### config.mk
export PLATFORM = asap7
export DESIGN_NAME = dmem_arbiter_flat
export DESIGN_NICKNAME = d
export VERILOG_FILES = /design/src/rtl/dmem_arbiter_if.sv /design/src/rtl/dmem_arbiter.sv /design/src/flat_wrapper.sv
export SDC_FILE = /design/constraint.sdc
export NUM_CORES = 1
export LEC_CHECK = 0
export BUFFER_PORTS_ARGS = -buffer_cell BUFx2_ASAP7_75t_R
export CORE_MARGIN = 1
export CORE_UTILIZATION = 41
export CORNER = TC
export CTS_BUF_LIST = BUFx4_ASAP7_75t_R
export DETAILED_ROUTE_END_ITERATION = 8
export PLACE_DENSITY = 0.85
export SLEW_MARGIN = 20
export SYNTH_ARGS = -nofsm -noshare
export SYNTH_HDL_FRONTEND = slang
export SYNTH_SLANG_ARGS = --single-unit
### constraint.sdc
# times in ps, capacitances in fF
create_clock -name clk -period 225 [get_ports clk]
set_input_delay 33.75 -clock clk [delete_from_list [all_inputs] [get_ports clk]]
set_output_delay 33.75 -clock clk [all_outputs]
set_load 0.5 [all_outputs]
### src/rtl/dmem_arbiter_if.sv
// Bus bundle between the two requesters (CPU data port m0, DMA/loader m1),
// the data-memory arbiter and the single-port data memory.
interface dmem_arbiter_if #(
    parameter int unsigned ADDR_W = 32,
    parameter int unsigned DATA_W = 32
);
    logic              m0_req;
    logic              m0_we;
    logic [ADDR_W-1:0] m0_addr;
    logic [DATA_W-1:0] m0_wdata;
    logic              m0_ack;
    logic              m0_err;
    logic [DATA_W-1:0] m0_rdata;

    logic              m1_req;
    logic              m1_we;
    logic [ADDR_W-1:0] m1_addr;
    logic [DATA_W-1:0] m1_wdata;
    logic              m1_ack;
    logic              m1_err;
    logic [DATA_W-1:0] m1_rdata;

    logic              mem_cs;
    logic              mem_w;
    logic              mem_r;
    logic [ADDR_W-1:0] mem_addr;
    logic [DATA_W-1:0] mem_wdata;
    logic [DATA_W-1:0] mem_rdata;

    // Requester/memory side of the bundle
    modport master (
        output m0_req, m0_we, m0_addr, m0_wdata,
        input  m0_ack, m0_err, m0_rdata,
        output m1_req, m1_we, m1_addr, m1_wdata,
        input  m1_ack, m1_err, m1_rdata,
        input  mem_cs, mem_w, mem_r, mem_addr, mem_wdata,
        output mem_rdata
    );

    // Arbiter side of the bundle
    modport slave (
        input  m0_req, m0_we, m0_addr, m0_wdata,
        output m0_ack, m0_err, m0_rdata,
        input  m1_req, m1_we, m1_addr, m1_wdata,
        output m1_ack, m1_err, m1_rdata,
        output mem_cs, mem_w, mem_r, mem_addr, mem_wdata,
        input  mem_rdata
    );
endinterface

### src/rtl/dmem_arbiter.sv
// Round-robin arbiter/sequencer sharing one single-port data memory between
// the CPU data port (m0) and the DMA/loader port (m1): arbitrate, access, respond.
module dmem_arbiter #(
    parameter int unsigned ADDR_W    = 32,
    parameter int unsigned DATA_W    = 32,
    parameter int unsigned MEM_WORDS = 2048
) (
    input  logic          clk,
    input  logic          reset,
    dmem_arbiter_if.slave bus
);
    localparam int unsigned WIDX_W = ADDR_W - 2;

    typedef enum logic [1:0] {
        S_IDLE = 2'd0,
        S_ACC  = 2'd1,
        S_RESP = 2'd2
    } state_e;

    state_e            state_q, state_d;
    logic              sel_q, sel_d;
    logic              last_q, last_d;
    logic              err_q, err_d;
    logic              ack0_q, ack0_d;
    logic              ack1_q, ack1_d;
    logic              err0_q, err0_d;
    logic              err1_q, err1_d;
    logic [DATA_W-1:0] rdata0_q, rdata0_d;
    logic [DATA_W-1:0] rdata1_q, rdata1_d;

    logic              win_c;
    logic              oor0_c;
    logic              oor1_c;
    logic              sel_we_c;
    logic [ADDR_W-1:0] sel_addr_c;
    logic [DATA_W-1:0] sel_wdata_c;
    logic [DATA_W-1:0] acc_rdata_c;
    logic              access_c;

    function automatic logic out_of_range(input logic [WIDX_W-1:0] widx);
        return widx >= WIDX_W'(MEM_WORDS);
    endfunction

    // Request decode: tie goes to the master that was not served last
    always_comb begin
        win_c  = (bus.m0_req && bus.m1_req) ? ~last_q : bus.m1_req;
        oor0_c = out_of_range(bus.m0_addr[ADDR_W-1:2]);
        oor1_c = out_of_range(bus.m1_addr[ADDR_W-1:2]);
    end

    // Granted master's request fields
    always_comb begin
        sel_we_c    = sel_q ? bus.m1_we    : bus.m0_we;
        sel_addr_c  = sel_q ? bus.m1_addr  : bus.m0_addr;
        sel_wdata_c = sel_q ? bus.m1_wdata : bus.m0_wdata;
        acc_rdata_c = (err_q || sel_we_c) ? '0 : bus.mem_rdata;
    end

    always_ff @(posedge clk) begin
        if (reset) begin
            state_q  <= S_IDLE;
            sel_q    <= 1'b0;
            last_q   <= 1'b1;
            err_q    <= 1'b0;
            ack0_q   <= 1'b0;
            ack1_q   <= 1'b0;
            err0_q   <= 1'b0;
            err1_q   <= 1'b0;
            rdata0_q <= '0;
            rdata1_q <= '0;
        end else begin
            state_q  <= state_d;
            sel_q    <= sel_d;
            last_q   <= last_d;
            err_q    <= err_d;
            ack0_q   <= ack0_d;
            ack1_q   <= ack1_d;
            err0_q   <= err0_d;
            err1_q   <= err1_d;
            rdata0_q <= rdata0_d;
            rdata1_q <= rdata1_d;
        end
    end

    // Next-state and registered response logic
    always_comb begin
        state_d  = state_q;
        sel_d    = sel_q;
        last_d   = last_q;
        err_d    = err_q;
        ack0_d   = 1'b0;
        ack1_d   = 1'b0;
        err0_d   = 1'b0;
        err1_d   = 1'b0;
        rdata0_d = rdata0_q;
        rdata1_d = rdata1_q;

        unique case (state_q)
            S_IDLE: begin
                if (bus.m0_req || bus.m1_req) begin
                    state_d = S_ACC;
                    sel_d   = win_c;
                    err_d   = win_c ? oor1_c : oor0_c;
                end
            end
            S_ACC: begin
                state_d = S_RESP;
                last_d  = sel_q;
                if (sel_q) begin
                    ack1_d   = 1'b1;
                    err1_d   = err_q;
                    rdata1_d = acc_rdata_c;
                end else begin
                    ack0_d   = 1'b1;
                    err0_d   = err_q;
                    rdata0_d = acc_rdata_c;
                end
            end
            S_RESP: begin
                // sel still holds req this cycle, so only the other master may be granted
                if (sel_q ? bus.m0_req : bus.m1_req) begin
                    state_d = S_ACC;
                    sel_d   = ~sel_q;
                    err_d   = sel_q ? oor0_c : oor1_c;
                end else begin
                    state_d = S_IDLE;
                end
            end
            default: begin
                state_d = S_IDLE;
            end
        endcase
    end

    // Memory strobes; gated by reset so an aborted access cannot commit
    always_comb begin
        access_c      = (state_q == S_ACC) && !err_q;
        bus.mem_cs    = access_c && !reset;
        bus.mem_w     = access_c && sel_we_c && !reset;
        bus.mem_r     = access_c && !sel_we_c && !reset;
        bus.mem_addr  = access_c ? sel_addr_c  : '0;
        bus.mem_wdata = access_c ? sel_wdata_c : '0;
    end

    assign bus.m0_ack   = ack0_q;
    assign bus.m0_err   = err0_q;
    assign bus.m0_rdata = rdata0_q;
    assign bus.m1_ack   = ack1_q;
    assign bus.m1_err   = err1_q;
    assign bus.m1_rdata = rdata1_q;

endmodule

### src/flat_wrapper.sv
// flat-port wrapper written by rule: the top's interface ports become plain ports
module dmem_arbiter_flat 
#(
    parameter int unsigned ADDR_W    = 32,
    parameter int unsigned DATA_W    = 32,
    parameter int unsigned MEM_WORDS = 2048
)
  (clk, reset, bus_m0_req, bus_m0_we, bus_m0_addr, bus_m0_wdata, bus_m0_ack, bus_m0_err, bus_m0_rdata, bus_m1_req, bus_m1_we, bus_m1_addr, bus_m1_wdata, bus_m1_ack, bus_m1_err, bus_m1_rdata, bus_mem_cs, bus_mem_w, bus_mem_r, bus_mem_addr, bus_mem_wdata, bus_mem_rdata);
  dmem_arbiter_if #(.ADDR_W(ADDR_W), .DATA_W(DATA_W)) bus_i ();
  input  logic clk;
  input  logic reset;
  input wire logic [$bits(bus_i.m0_req)-1:0] bus_m0_req;
  input wire logic [$bits(bus_i.m0_we)-1:0] bus_m0_we;
  input wire logic [$bits(bus_i.m0_addr)-1:0] bus_m0_addr;
  input wire logic [$bits(bus_i.m0_wdata)-1:0] bus_m0_wdata;
  output wire logic [$bits(bus_i.m0_ack)-1:0] bus_m0_ack;
  output wire logic [$bits(bus_i.m0_err)-1:0] bus_m0_err;
  output wire logic [$bits(bus_i.m0_rdata)-1:0] bus_m0_rdata;
  input wire logic [$bits(bus_i.m1_req)-1:0] bus_m1_req;
  input wire logic [$bits(bus_i.m1_we)-1:0] bus_m1_we;
  input wire logic [$bits(bus_i.m1_addr)-1:0] bus_m1_addr;
  input wire logic [$bits(bus_i.m1_wdata)-1:0] bus_m1_wdata;
  output wire logic [$bits(bus_i.m1_ack)-1:0] bus_m1_ack;
  output wire logic [$bits(bus_i.m1_err)-1:0] bus_m1_err;
  output wire logic [$bits(bus_i.m1_rdata)-1:0] bus_m1_rdata;
  output wire logic [$bits(bus_i.mem_cs)-1:0] bus_mem_cs;
  output wire logic [$bits(bus_i.mem_w)-1:0] bus_mem_w;
  output wire logic [$bits(bus_i.mem_r)-1:0] bus_mem_r;
  output wire logic [$bits(bus_i.mem_addr)-1:0] bus_mem_addr;
  output wire logic [$bits(bus_i.mem_wdata)-1:0] bus_mem_wdata;
  input wire logic [$bits(bus_i.mem_rdata)-1:0] bus_mem_rdata;
  assign bus_i.m0_req = bus_m0_req;
  assign bus_i.m0_we = bus_m0_we;
  assign bus_i.m0_addr = bus_m0_addr;
  assign bus_i.m0_wdata = bus_m0_wdata;
  assign bus_m0_ack = bus_i.m0_ack;
  assign bus_m0_err = bus_i.m0_err;
  assign bus_m0_rdata = bus_i.m0_rdata;
  assign bus_i.m1_req = bus_m1_req;
  assign bus_i.m1_we = bus_m1_we;
  assign bus_i.m1_addr = bus_m1_addr;
  assign bus_i.m1_wdata = bus_m1_wdata;
  assign bus_m1_ack = bus_i.m1_ack;
  assign bus_m1_err = bus_i.m1_err;
  assign bus_m1_rdata = bus_i.m1_rdata;
  assign bus_mem_cs = bus_i.mem_cs;
  assign bus_mem_w = bus_i.mem_w;
  assign bus_mem_r = bus_i.mem_r;
  assign bus_mem_addr = bus_i.mem_addr;
  assign bus_mem_wdata = bus_i.mem_wdata;
  assign bus_i.mem_rdata = bus_mem_rdata;
  dmem_arbiter #(.ADDR_W(ADDR_W), .DATA_W(DATA_W), .MEM_WORDS(MEM_WORDS)) u_core (.clk(clk), .reset(reset), .bus(bus_i));
endmodule
==> flow_metrics.tcl, run 1 <==
set metrics [dict create \
    r2r_start "u_core.sel_q" \
    dr_total_vias 6188 \
    fp.dieW_um 14.0 \
    global_route.overflow_total 0 \
    endpoint_kind "primary output" \
    std_cell_rows 44 \
    worst-slew-pin-transition_ps 77.2 \
    cts-buffers-inserted 9 \
    area.growth.synth_to_final_pct 55.3 \
    groute.usage.overall_pct 11.7 \
    cp-start-kind "flip-flop" \
    min_delay_path_depth 3 \
    violations "negative setup slack" \
    timing_worst_setup_path_type "flip-flop to primary output" \
    synth_top_cells_by_area "DFFHQNx1 36%, AND2x2 24%, AO21x1 9.7%" \
    reg2regPathDepth 6 \
    timing.critical_path.fanout_max 8 \
    worstReg2RegEnd "u_core.bus.m0_rdata[2]" \
    synth_largest_area_cell "DFFHQNx1" \
    cts_sinks 73 \
    regArea_um2 21.3 \
    power-per-cell-area_nw_per_um2 10700 \
    synth.most_common_cell "AND2x2" \
    setup_tns_ps -5781 \
    port-buffer-count 300 \
    design_area_um2 92.4 \
    post-synth-top-area-fraction_pct 35.8 \
    final_wl_mm 1.98 \
    multiInputGateArea_um2 32.4 \
    critical-path-top-cell-by-count "AND2x2" \
    leakagePower_nw 96.4 \
    final_net_count 1038 \
    synth-async-reset-ratio_pct 0 \
    highest_layer_used_for_signal_routing "M5" \
    route.detailed.drc 0 \
    final.fill_count 718 \
    worst_hold_path_type "input pin to flip-flop" \
    synth_nets 688 \
    placement.cell_area_um2 84.4 \
    rsz0062_at_grt "true" \
    final-setup-viol-count 134 \
    outcome "finished, violations left" \
    min_period_over_period_pct 134 \
    htreeDepth 3 \
    floorplan.initialDensity_pct 41.8 \
    cp.required_ps 191 \
    timing.final.crit_period_ps 302 \
    antenna-diode-count 0 \
    m2_length_um 591 \
    clk_pin_slew_ps 25 \
    tritoncts_clock_tree "done" \
    arrival_ps 268 \
    synth.distinct_cells 21 \
    routed_wire_length_per_instance_um 2.05 \
    max_clock_freq_ghz 3.31 \
    ys_warn_count 1 \
    worst_slew_margin_rel_pct 75.9 \
    ys_seq_elements 73 \
    critPathSlowestCell "DFFHQNx2" \
    die-area_um2 197 \
    wire_length_of_the_first_global_routing_pass_mm 2.91 \
    synthesis.area_um2 59.5 \
    grt_start_max_net_pins 34 \
    final_setup_skew_ps 4.44 \
    peakVddDrop_mv 3.28 \
    yosysSeqAreaShare_pct 35.8 \
    timing.max_cap.violations 0 \
    m3WireLength_um 841 \
    viasPerCell 6.41 \
    holdCritStartpoint "bus_mem_rdata[16]" \
    setup_ws_ps -76.9 \
    final_antenna_net_count 0 \
    detailedRoute.firstIterationViolations 135 \
    final_layout_size_suffix_gt1_share_pct 65.9 \
    place_congestion 0.604 \
    hold_worst_path_end "u_core.bus.m1_rdata[16]" \
    floorplan.die.height_um 14.0 \
    detailedPlacementHpwl_mm 1.44 \
    synth.top_cells.by_count "165 x AND2x2, 78 x INVx1, 73 x DFFHQNx1, 66 x AO21x1, 39 x BUFx2" \
    grt_pass1_vias 5979 \
    timing.final.max_slew_violations 0 \
    flip_flop_cell_with_the_highest_count_after_synthesis "DFFHQNx1" \
    syn-instance-count 522 \
    num_io_pins 301 \
    crit_chain "BUFx6f > BUFx12f > AND2x2 > AO21x1 > AND2x2 > BUFx2" \
    floorplan.core_area_um2 142 \
    worstSkewPairLatency_ps 64 \
    route.m4.wl_um 352 \
    clock_tree.buffer_depth 2 \
    firstDrtPassIters 4 \
    crit_path_max_incr_delay_ps 69 \
    cts-root-buf "BUFx4" \
    ff2ff_setup_slack_ps -20 \
    hold_viol_final 0 \
    synth_area_per_cell_um2 0.114 \
]
[flip-flops by register name, indices dropped and copies added, names as in the netlist]
signal / flops
u_core.bus.m0_rdata: 32
u_core.bus.m1_rdata: 32
u_core.state_q: 2
u_core.bus.m0_ack: 1
u_core.bus.m0_err: 1
u_core.bus.m1_ack: 1
u_core.bus.m1_err: 1
u_core.err_q: 1
u_core.last_q: 1
u_core.sel_q: 1
[per-layer routing]
metal,GRT usage [%],vias up
M1,-,2423
M2,22.5,3003
M3,21.3,566
M4,8.13,196
M5,5.83,0
M6,0,0
M7,0,-
[cell usage in the layout (no fill, tap or decap), types with 2 or more instances in the layout]
| cell type | instances |
|---|---|
| BUFx12f | 7 |
| INVx1 | 75 |
| OA21x2 | 2 |
| INVx3 | 2 |
| AO22x2 | 5 |
| OR4x1 | 6 |
| BUFx2 | 329 |
| BUFx3 | 21 |
| AO32x1 | 33 |
| AO21x1 | 66 |
| OR5x1 | 4 |
| AND2x2 | 159 |
| OR3x1 | 3 |
| BUFx6f | 21 |
| NOR2x1 | 6 |
| AO22x1 | 27 |
| BUFx4 | 10 |
| NAND2x1 | 4 |
| DFFHQNx1 | 72 |
| INVx5 | 2 |
| BUFx4f | 2 |
| INVx2 | 3 |
| AND2x4 | 6 |
[worst max-delay path by stage]
stage                            from                     end  slack (ps)  cells past startpoint
floorplan           u_core.state_q[1]  u_core.bus.m0_rdata[2]          -3                      6
global placement      bus_m1_addr[22]            u_core.err_q         -19                      6
detailed placement    bus_m1_addr[22]            u_core.err_q         -21                      6
CTS                      u_core.sel_q       bus_mem_wdata[15]         -76                      6
global route             u_core.sel_q       bus_mem_wdata[17]         -86                      6
finish                   u_core.sel_q       bus_mem_wdata[29]         -77                      6
[critical path, delay by kind of cell (launching register included)]
kind | cells | cell delay (ps)
DFF | 1 | 69
buffers and inverters | 3 | 68
and+or+nand+nor | 2 | 41
AOI/OAI and AO/OA | 1 | 25
[report_power, final]
part / internal [mW] / leakage, nW / total, mW / switching [mW]
sequential: 0.398 / 16.1 / 0.402 / 0.00431
clock: 0.0925 / 1.77 / 0.236 / 0.144
combinational: 0.213 / 78.5 / 0.349 / 0.136
total: 0.704 / 96.4 / 0.988 / 0.284
[cells by family (layout without fill, tap and decap cells)]
logic type             after synthesis  in the layout  synth area share, %
buffers and inverters              119            474                 10.8
flip-flops                          73             73                 35.8
AND/OR/NAND/NOR                    192            192                 28.6
AO/OA/AOI/OAI                      138            138                 24.8
[cell type report]
| cell class | count | area share (%) |
|---|---|---|
| clock buffers | 10 | 1.10 |
| inverters | 78 | 3.79 |
| repair buffers | 380 | 33.5 |
| well taps | 88 | 2.78 |
| flip-flops and latches | 73 | 23.1 |
| multi-input cells | 330 | 35.0 |
| clock inverters | 6 | 0.773 |
[timing repair]
action	4_1_cts	5_1_grt
hold buffers	33	0
endpoints found under the hold margin	33	0
gates resized for setup	51	16
cloned	9	2
pin swaps	10	0
setup buffers	5	1
setup endpoints to repair	73	134
[through the flow]
step / setup WS [ps] / instances / power, mW / hold slack, ps / utilization (%)
floorplan: -3.48 / 522 / 0.599 / 31.2 / -
global placement: -19.0 / 900 / 0.713 / 54.3 / 59.3
detailed placement: -21.2 / 900 / 0.714 / 54.2 / 59.3
CTS: -76.5 / 963 / 0.982 / 8.40 / 64.4
global route: -86.1 / 965 / 1.02 / 5.29 / 64.9
finish: -76.9 / 965 / 0.988 / 8.55 / 64.9
Note: power is estimated with default switching activity, not from simulation.
==> run 2, diff against run 1 <==
--- a/config.mk
+++ b/config.mk
@@ -8,2 +8,3 @@
 export BUFFER_PORTS_ARGS = -buffer_cell BUFx2_ASAP7_75t_R
+export CORE_ASPECT_RATIO = 0.5
 export CORE_MARGIN = 1
==> constraint.sdc (replaced) <==
# times in ps, capacitances in fF
create_clock -name clk -period 225 [get_ports clk]
set_input_delay 11.25 -clock clk [delete_from_list [all_inputs] [get_ports clk]]
set_output_delay 11.25 -clock clk [all_outputs]
set_load 0.5 [all_outputs]
==> run 2 against run 1 <==
Effect of this change: the run still ends with negative setup slack unresolved; critical path depth did not move; sequential cell count stayed put; clock skew down 0.73 ps; first-iteration DRC count rose by 21%; global-route usage up 0.65 points; routed wire length increased by 11%; combinational power increased by 12%; worst setup slack better by 19 ps; hold slack worse by 6.2 ps; via count is 6.9% higher; critical path type unchanged; register-to-register slack got worse by 20 ps.
==> flow_metrics.tcl, run 2 (synthesis results as in run 1) <==
set metrics [dict create \
    clock_tree.buffer_depth 2 \
    detailedRoute.firstIterationViolations 164 \
    hold_viol_final 0 \
    grt_pass1_vias 6465 \
    timing.critical_path.fanout_max 13 \
    power-per-cell-area_nw_per_um2 10500 \
    num_io_pins 301 \
    reg2regPathDepth 7 \
    worst_slew_margin_rel_pct 80.7 \
    antenna-diode-count 0 \
    m2_length_um 693 \
    htreeDepth 3 \
    ff2ff_setup_slack_ps -40 \
    timing.final.max_slew_violations 0 \
    die-area_um2 200 \
    tritoncts_clock_tree "done" \
    most-common-layout-cells "347 x BUFx2, 141 x AND2x2, 76 x INVx1" \
    cts-root-buf "BUFx4" \
    peakVddDrop_mv 3.85 \
    floorplan.core_area_um2 142 \
    outcome "finished, violations left" \
    arrival_ps 272 \
    timing.final.crit_period_ps 283 \
    total_power_mw 1.03 \
    cell_internal_pwr_mw 0.726 \
    rsz0062_at_grt "true" \
    hold_worst_path_end "u_core.err_q" \
    combPwrFrac_pct 38.0 \
    floorplan.die.height_um 10.5 \
    pwr-share-seq_pct 39.2 \
    port-buffer-count 300 \
    place_congestion 0.617 \
    worst-slew-pin-transition_ps 61.8 \
    final_antenna_net_count 0 \
    final_wl_mm 2.20 \
    fp.dieW_um 19.0 \
    min_delay_path_depth 3 \
    global_route.overflow_total 0 \
    groute.usage.overall_pct 12.3 \
    timing.max_cap.violations 0 \
    timing_worst_setup_path_type "flip-flop to primary output" \
    area.growth.synth_to_final_pct 64.6 \
    layout.cells.most_common "BUFx2" \
    clk_pin_slew_ps 25 \
    cp.required_ps 214 \
    holdCritStartpoint "bus_m1_addr[15]" \
    viasPerCell 6.72 \
    worstSkewPairLatency_ps 63 \
    worst_hold_path_type "input pin to flip-flop" \
    endpoint_kind "primary output" \
    min_period_over_period_pct 126 \
    worstReg2RegEnd "u_core.bus.m0_rdata[6]" \
    route.m4.wl_um 273 \
    leakagePower_nw 107 \
    wire_length_of_the_first_global_routing_pass_mm 3.16 \
    route.detailed.drc 0 \
    final_layout_size_suffix_gt1_share_pct 67.2 \
    std_cell_rows 31 \
    final-setup-viol-count 136 \
    detailedPlacementHpwl_mm 1.42 \
    firstDrtPassIters 4 \
    final_net_count 1084 \
    netSwitchingFraction_pct 29.4 \
    cts-buffers-inserted 9 \
    max_clock_freq_ghz 3.53 \
    cp-start-kind "flip-flop" \
    violations "negative setup slack" \
    power_frac_clock_pct 22.9 \
    setup_ws_ps -57.9 \
    grt_start_max_net_pins 33 \
    switching_power_of_the_nets_mw 0.302 \
    floorplan.initialDensity_pct 41.9 \
    worst_hold_slack_ps 2.39 \
    m3WireLength_mm 1.03 \
    final_setup_skew_ps 3.72 \
    routed_wire_length_per_instance_um 2.23 \
    r2r_start "u_core.sel_q" \
    cts_sinks 73 \
    dr_total_vias 6616 \
]
==> run 2: power groups by stage <==
| stage | combinational (mW) | clock [mW] | sequential, mW |
|---|---|---|---|
| after floorplan | 0.180 | 0 | 0.418 |
| after global placement | 0.286 | 0 | 0.420 |
| after detailed placement | 0.288 | 0 | 0.420 |
| after CTS | 0.364 | 0.235 | 0.402 |
| after global routing | 0.405 | 0.246 | 0.403 |
| final | 0.390 | 0.235 | 0.403 |
==> run 2: final cells by class <==
type | instances | area [um2]
Clock buffer | 9 | 0.919
Clock inverter | 7 | 0.569
Fill cell | 605 | 44.0
Inverter | 78 | 3.53
Multi-Input combinational cell | 330 | 33.5
Sequential cell | 73 | 21.3
Tap cell | 62 | 1.81
Timing Repair Buffer | 426 | 36.3
==> run 2: worst max-delay path, stage by stage, from the launching register on <==
cell      delay, ps
DFFHQNx2         67
BUFx6f           31
BUFx12f          24
AND2x2           23
AO21x1           23
AND2x2           20
BUFx2            18
==> run 2: stage by stage <==
stage	TNS, ps	instance area, um2	setup WS [ps]	util, %	cells
after floorplan	-102	59.5	-3.49	-	522
after detailed placement	-1.77	83.1	-1.77	58.6	867
final	-5624	97.9	-57.9	69.0	985
after global routing	-6256	97.9	-63.9	69.0	985
after global placement	0	83.1	0.373	58.6	867
after CTS	-3860	95.1	-53.0	67.0	967
==> run 2: worst max-delay path by stage <==
stage,slack (ps),end,cells past startpoint,from
final,-58,bus_mem_wdata[14],6,u_core.sel_q
after global routing,-64,bus_mem_addr[3],6,u_core.state_q[0]
after CTS,-53,bus_mem_addr[19],6,u_core.sel_q
after detailed placement,-2,u_core.err_q,6,bus_m1_addr[22]
after global placement,0.4,u_core.err_q,6,bus_m1_addr[22]
after floorplan,-3,u_core.bus.m0_rdata[2],6,u_core.state_q[1]
==> run 2: what timing repair did <==
action / CTS / global route
setup buffers: 10 / 4
endpoints found under the setup margin: 67 / 134
hold endpoints to repair: 68 / 6
hold buffers: 67 / 6
resized for setup: 74 / 43
gates cloned: 7 / 9
pin swaps: 24 / 5
==> run 2: layer usage <==
| layer | up-vias | part of all wire [%] | global-route usage (%) |
|---|---|---|---|
| M1 | 2515 | - | - |
| M2 | 3227 | 32 | 23.2 |
| M3 | 631 | 47 | 25.8 |
| M4 | 239 | 12 | 4.77 |
| M5 | 2 | 9.1 | 6.55 |
| M6 | 2 | 0 | 0 |
| M7 | - | 0.18 | 0 |
==> run 3, diff against run 2 <==
- CORE_ASPECT_RATIO: 0.5 -> default
==> run 3 against run 2 <==
Effect of this change: the flow still finishes with violations (negative setup slack); combinational power fell by 9.2%; worst setup slack improved by 2.0 ps; die area fell by 1.5%; sequential cell count did not move; clock-buffer cell count did not move; hold slack got worse by 0.70 ps; non-clock buffer count rose by 5; sequential share of layout area rose by 0.55 points.
==> flow_metrics.tcl, run 3 (synthesis results as in run 1) <==
set metrics [dict create \
    outcome "finished, violations left" \
    total_power_mw 1.00 \
    tritoncts_clock_tree "done" \
    floorplan.die.height_um 14.0 \
    worstSkewPairLatency_ps 63 \
    grt_start_max_net_pins 35 \
    power-per-cell-area_nw_per_um2 10500 \
    firstDrtPassIters 4 \
    num_io_pins 301 \
    port-buffer-count 300 \
    wire_length_of_the_first_global_routing_pass_mm 3.02 \
    timing.critical_path.fanout_max 17 \
    design_area_um2 95.6 \
    final_util_pct 67.1 \
    htreeDepth 3 \
    clk_pin_slew_ps 28 \
    route.detailed.drc 0 \
    rsz0062_at_grt "true" \
    cts_sinks 73 \
    cell_internal_pwr_mw 0.706 \
    final_layout_size_suffix_gt1_share_pct 66.9 \
    timing.max_cap.violations 0 \
    cts-buffers-inserted 9 \
    timing_worst_setup_path_type "flip-flop to primary output" \
    endpoint_kind "primary output" \
    most-common-layout-cells "381 x BUFx2, 162 x AND2x2, 76 x INVx1" \
    worst_hold_path_type "input pin to flip-flop" \
    fp.dieW_um 14.0 \
    setup_ws_ps -55.9 \
    timing.final.max_slew_violations 0 \
    crit_path_max_incr_delay_ps 68 \
    hold_viol_final 0 \
    crit_chain "BUFx6f > BUFx16f > AND2x2 > AO21x1 > AND2x2 > BUFx2" \
    pwr-share-seq_pct 40.3 \
    final_setup_skew_ps 3.51 \
    violations "negative setup slack" \
    finalNonFillerCells 1016 \
    critical-path-top-cell-by-count "AND2x2" \
    netSwitchingFraction_pct 29.5 \
    final_antenna_net_count 0 \
    leakagePower_nw 98.5 \
    peakVddDrop_mv 3.66 \
    groute.usage.overall_pct 12.0 \
    regArea_um2 21.3 \
    arrival_ps 270 \
    detailedPlacementHpwl_mm 1.40 \
    final_net_count 1089 \
    setup_tns_ps -4867 \
    cp.required_ps 214 \
    clock_tree.buffer_depth 2 \
    std_cell_rows 44 \
    cts-root-buf "BUFx4" \
    dr_total_vias 6520 \
    grt_pass1_vias 6181 \
    die-area_um2 197 \
    worst-slew-pin-transition_ps 74.9 \
    max_clock_freq_ghz 3.56 \
    area.growth.synth_to_final_pct 60.7 \
    worst_slew_margin_rel_pct 76.6 \
    layout.cells.most_common "BUFx2" \
    placement.cell_area_um2 83.4 \
    combPwrFrac_pct 35.4 \
    critPathSlowestCell "DFFHQNx2" \
    routed_wire_length_per_instance_um 2.03 \
    final.fill_count 651 \
    floorplan.core_area_um2 142 \
    multiInputGateArea_um2 32.1 \
    power_frac_clock_pct 24.4 \
    final-setup-viol-count 134 \
    place_inst 888 \
    global_route.overflow_total 0 \
    viasPerCell 6.42 \
    antenna-diode-count 0 \
    place_congestion 0.598 \
    min_period_over_period_pct 125 \
    final_wl_mm 2.07 \
    timing.final.crit_period_ps 281 \
    floorplan.initialDensity_pct 41.8 \
    cp-start-kind "flip-flop" \
    switching_power_of_the_nets_mw 0.295 \
    detailedRoute.firstIterationViolations 200 \
]
==> run 3: power by group through the flow <==
stage                     sequential, mW  combinational [mW]  clock (mW)
after global routing               0.404               0.369       0.256
after floorplan                    0.418               0.180           0
after CTS                          0.403               0.341       0.245
after detailed placement           0.420               0.284           0
final                              0.403               0.354       0.244
after global placement             0.420               0.282           0
==> run 3: path summary, 6_finish.rpt <==
check / from / end / slack [ps] / cells past startpoint
setup reg to reg: u_core.sel_q / u_core.bus.m0_rdata[5] / -41 / 8
setup / recovery: u_core.sel_q / bus_mem_addr[25] / -56 / 6
hold reg to reg: u_core.last_q / u_core.last_q / 54 / 1
hold / removal: bus_mem_rdata[8] / u_core.bus.m1_rdata[8] / 2 / 4
==> run 3: area by class of cell <==
| type | instances | area share [%] |
|---|---|---|
| clock buffers | 9 | 0.961 |
| clock inverters | 7 | 0.900 |
| inverters | 78 | 3.61 |
| multi-input cells | 330 | 33.5 |
| flip-flops and latches | 73 | 22.3 |
| well taps | 88 | 2.68 |
| repair buffers | 431 | 36.0 |
==> run 3: per-stage QoR <==
stage | hold WS, ps | setup WS [ps]
detailed placement | 37.0 | 1.18
floorplan | 8.66 | -3.49
CTS | 0.0338 | -54.9
global route | 0.222 | -63.0
global placement | 36.9 | 2.12
finish | 1.69 | -55.9
==> run 3: critical path: cells and delay by family, from the launching register on <==
family	cells	cell delay, ps
buffers and inverters	3	71
DFF	1	68
and+or+nand+nor	2	42
AOI/OAI and AO/OA	1	21
==> run 3: repair_timing <==
action	in CTS	in global routing
pin swaps	26	2
hold buffers	69	17
gates cloned	7	3
endpoints found under the setup margin	67	135
endpoints found under the hold margin	68	16
gates resized for setup	35	11
setup buffers	12	5
==> run 3: per-layer routing <==
layer	part of all wire [%]	GRT usage, %	wire length, um
M7	0	0	0
M6	0	0	0
M5	8.3	5.22	171
M4	17	8.28	357
M3	43	22.5	896
M2	31	23.3	639
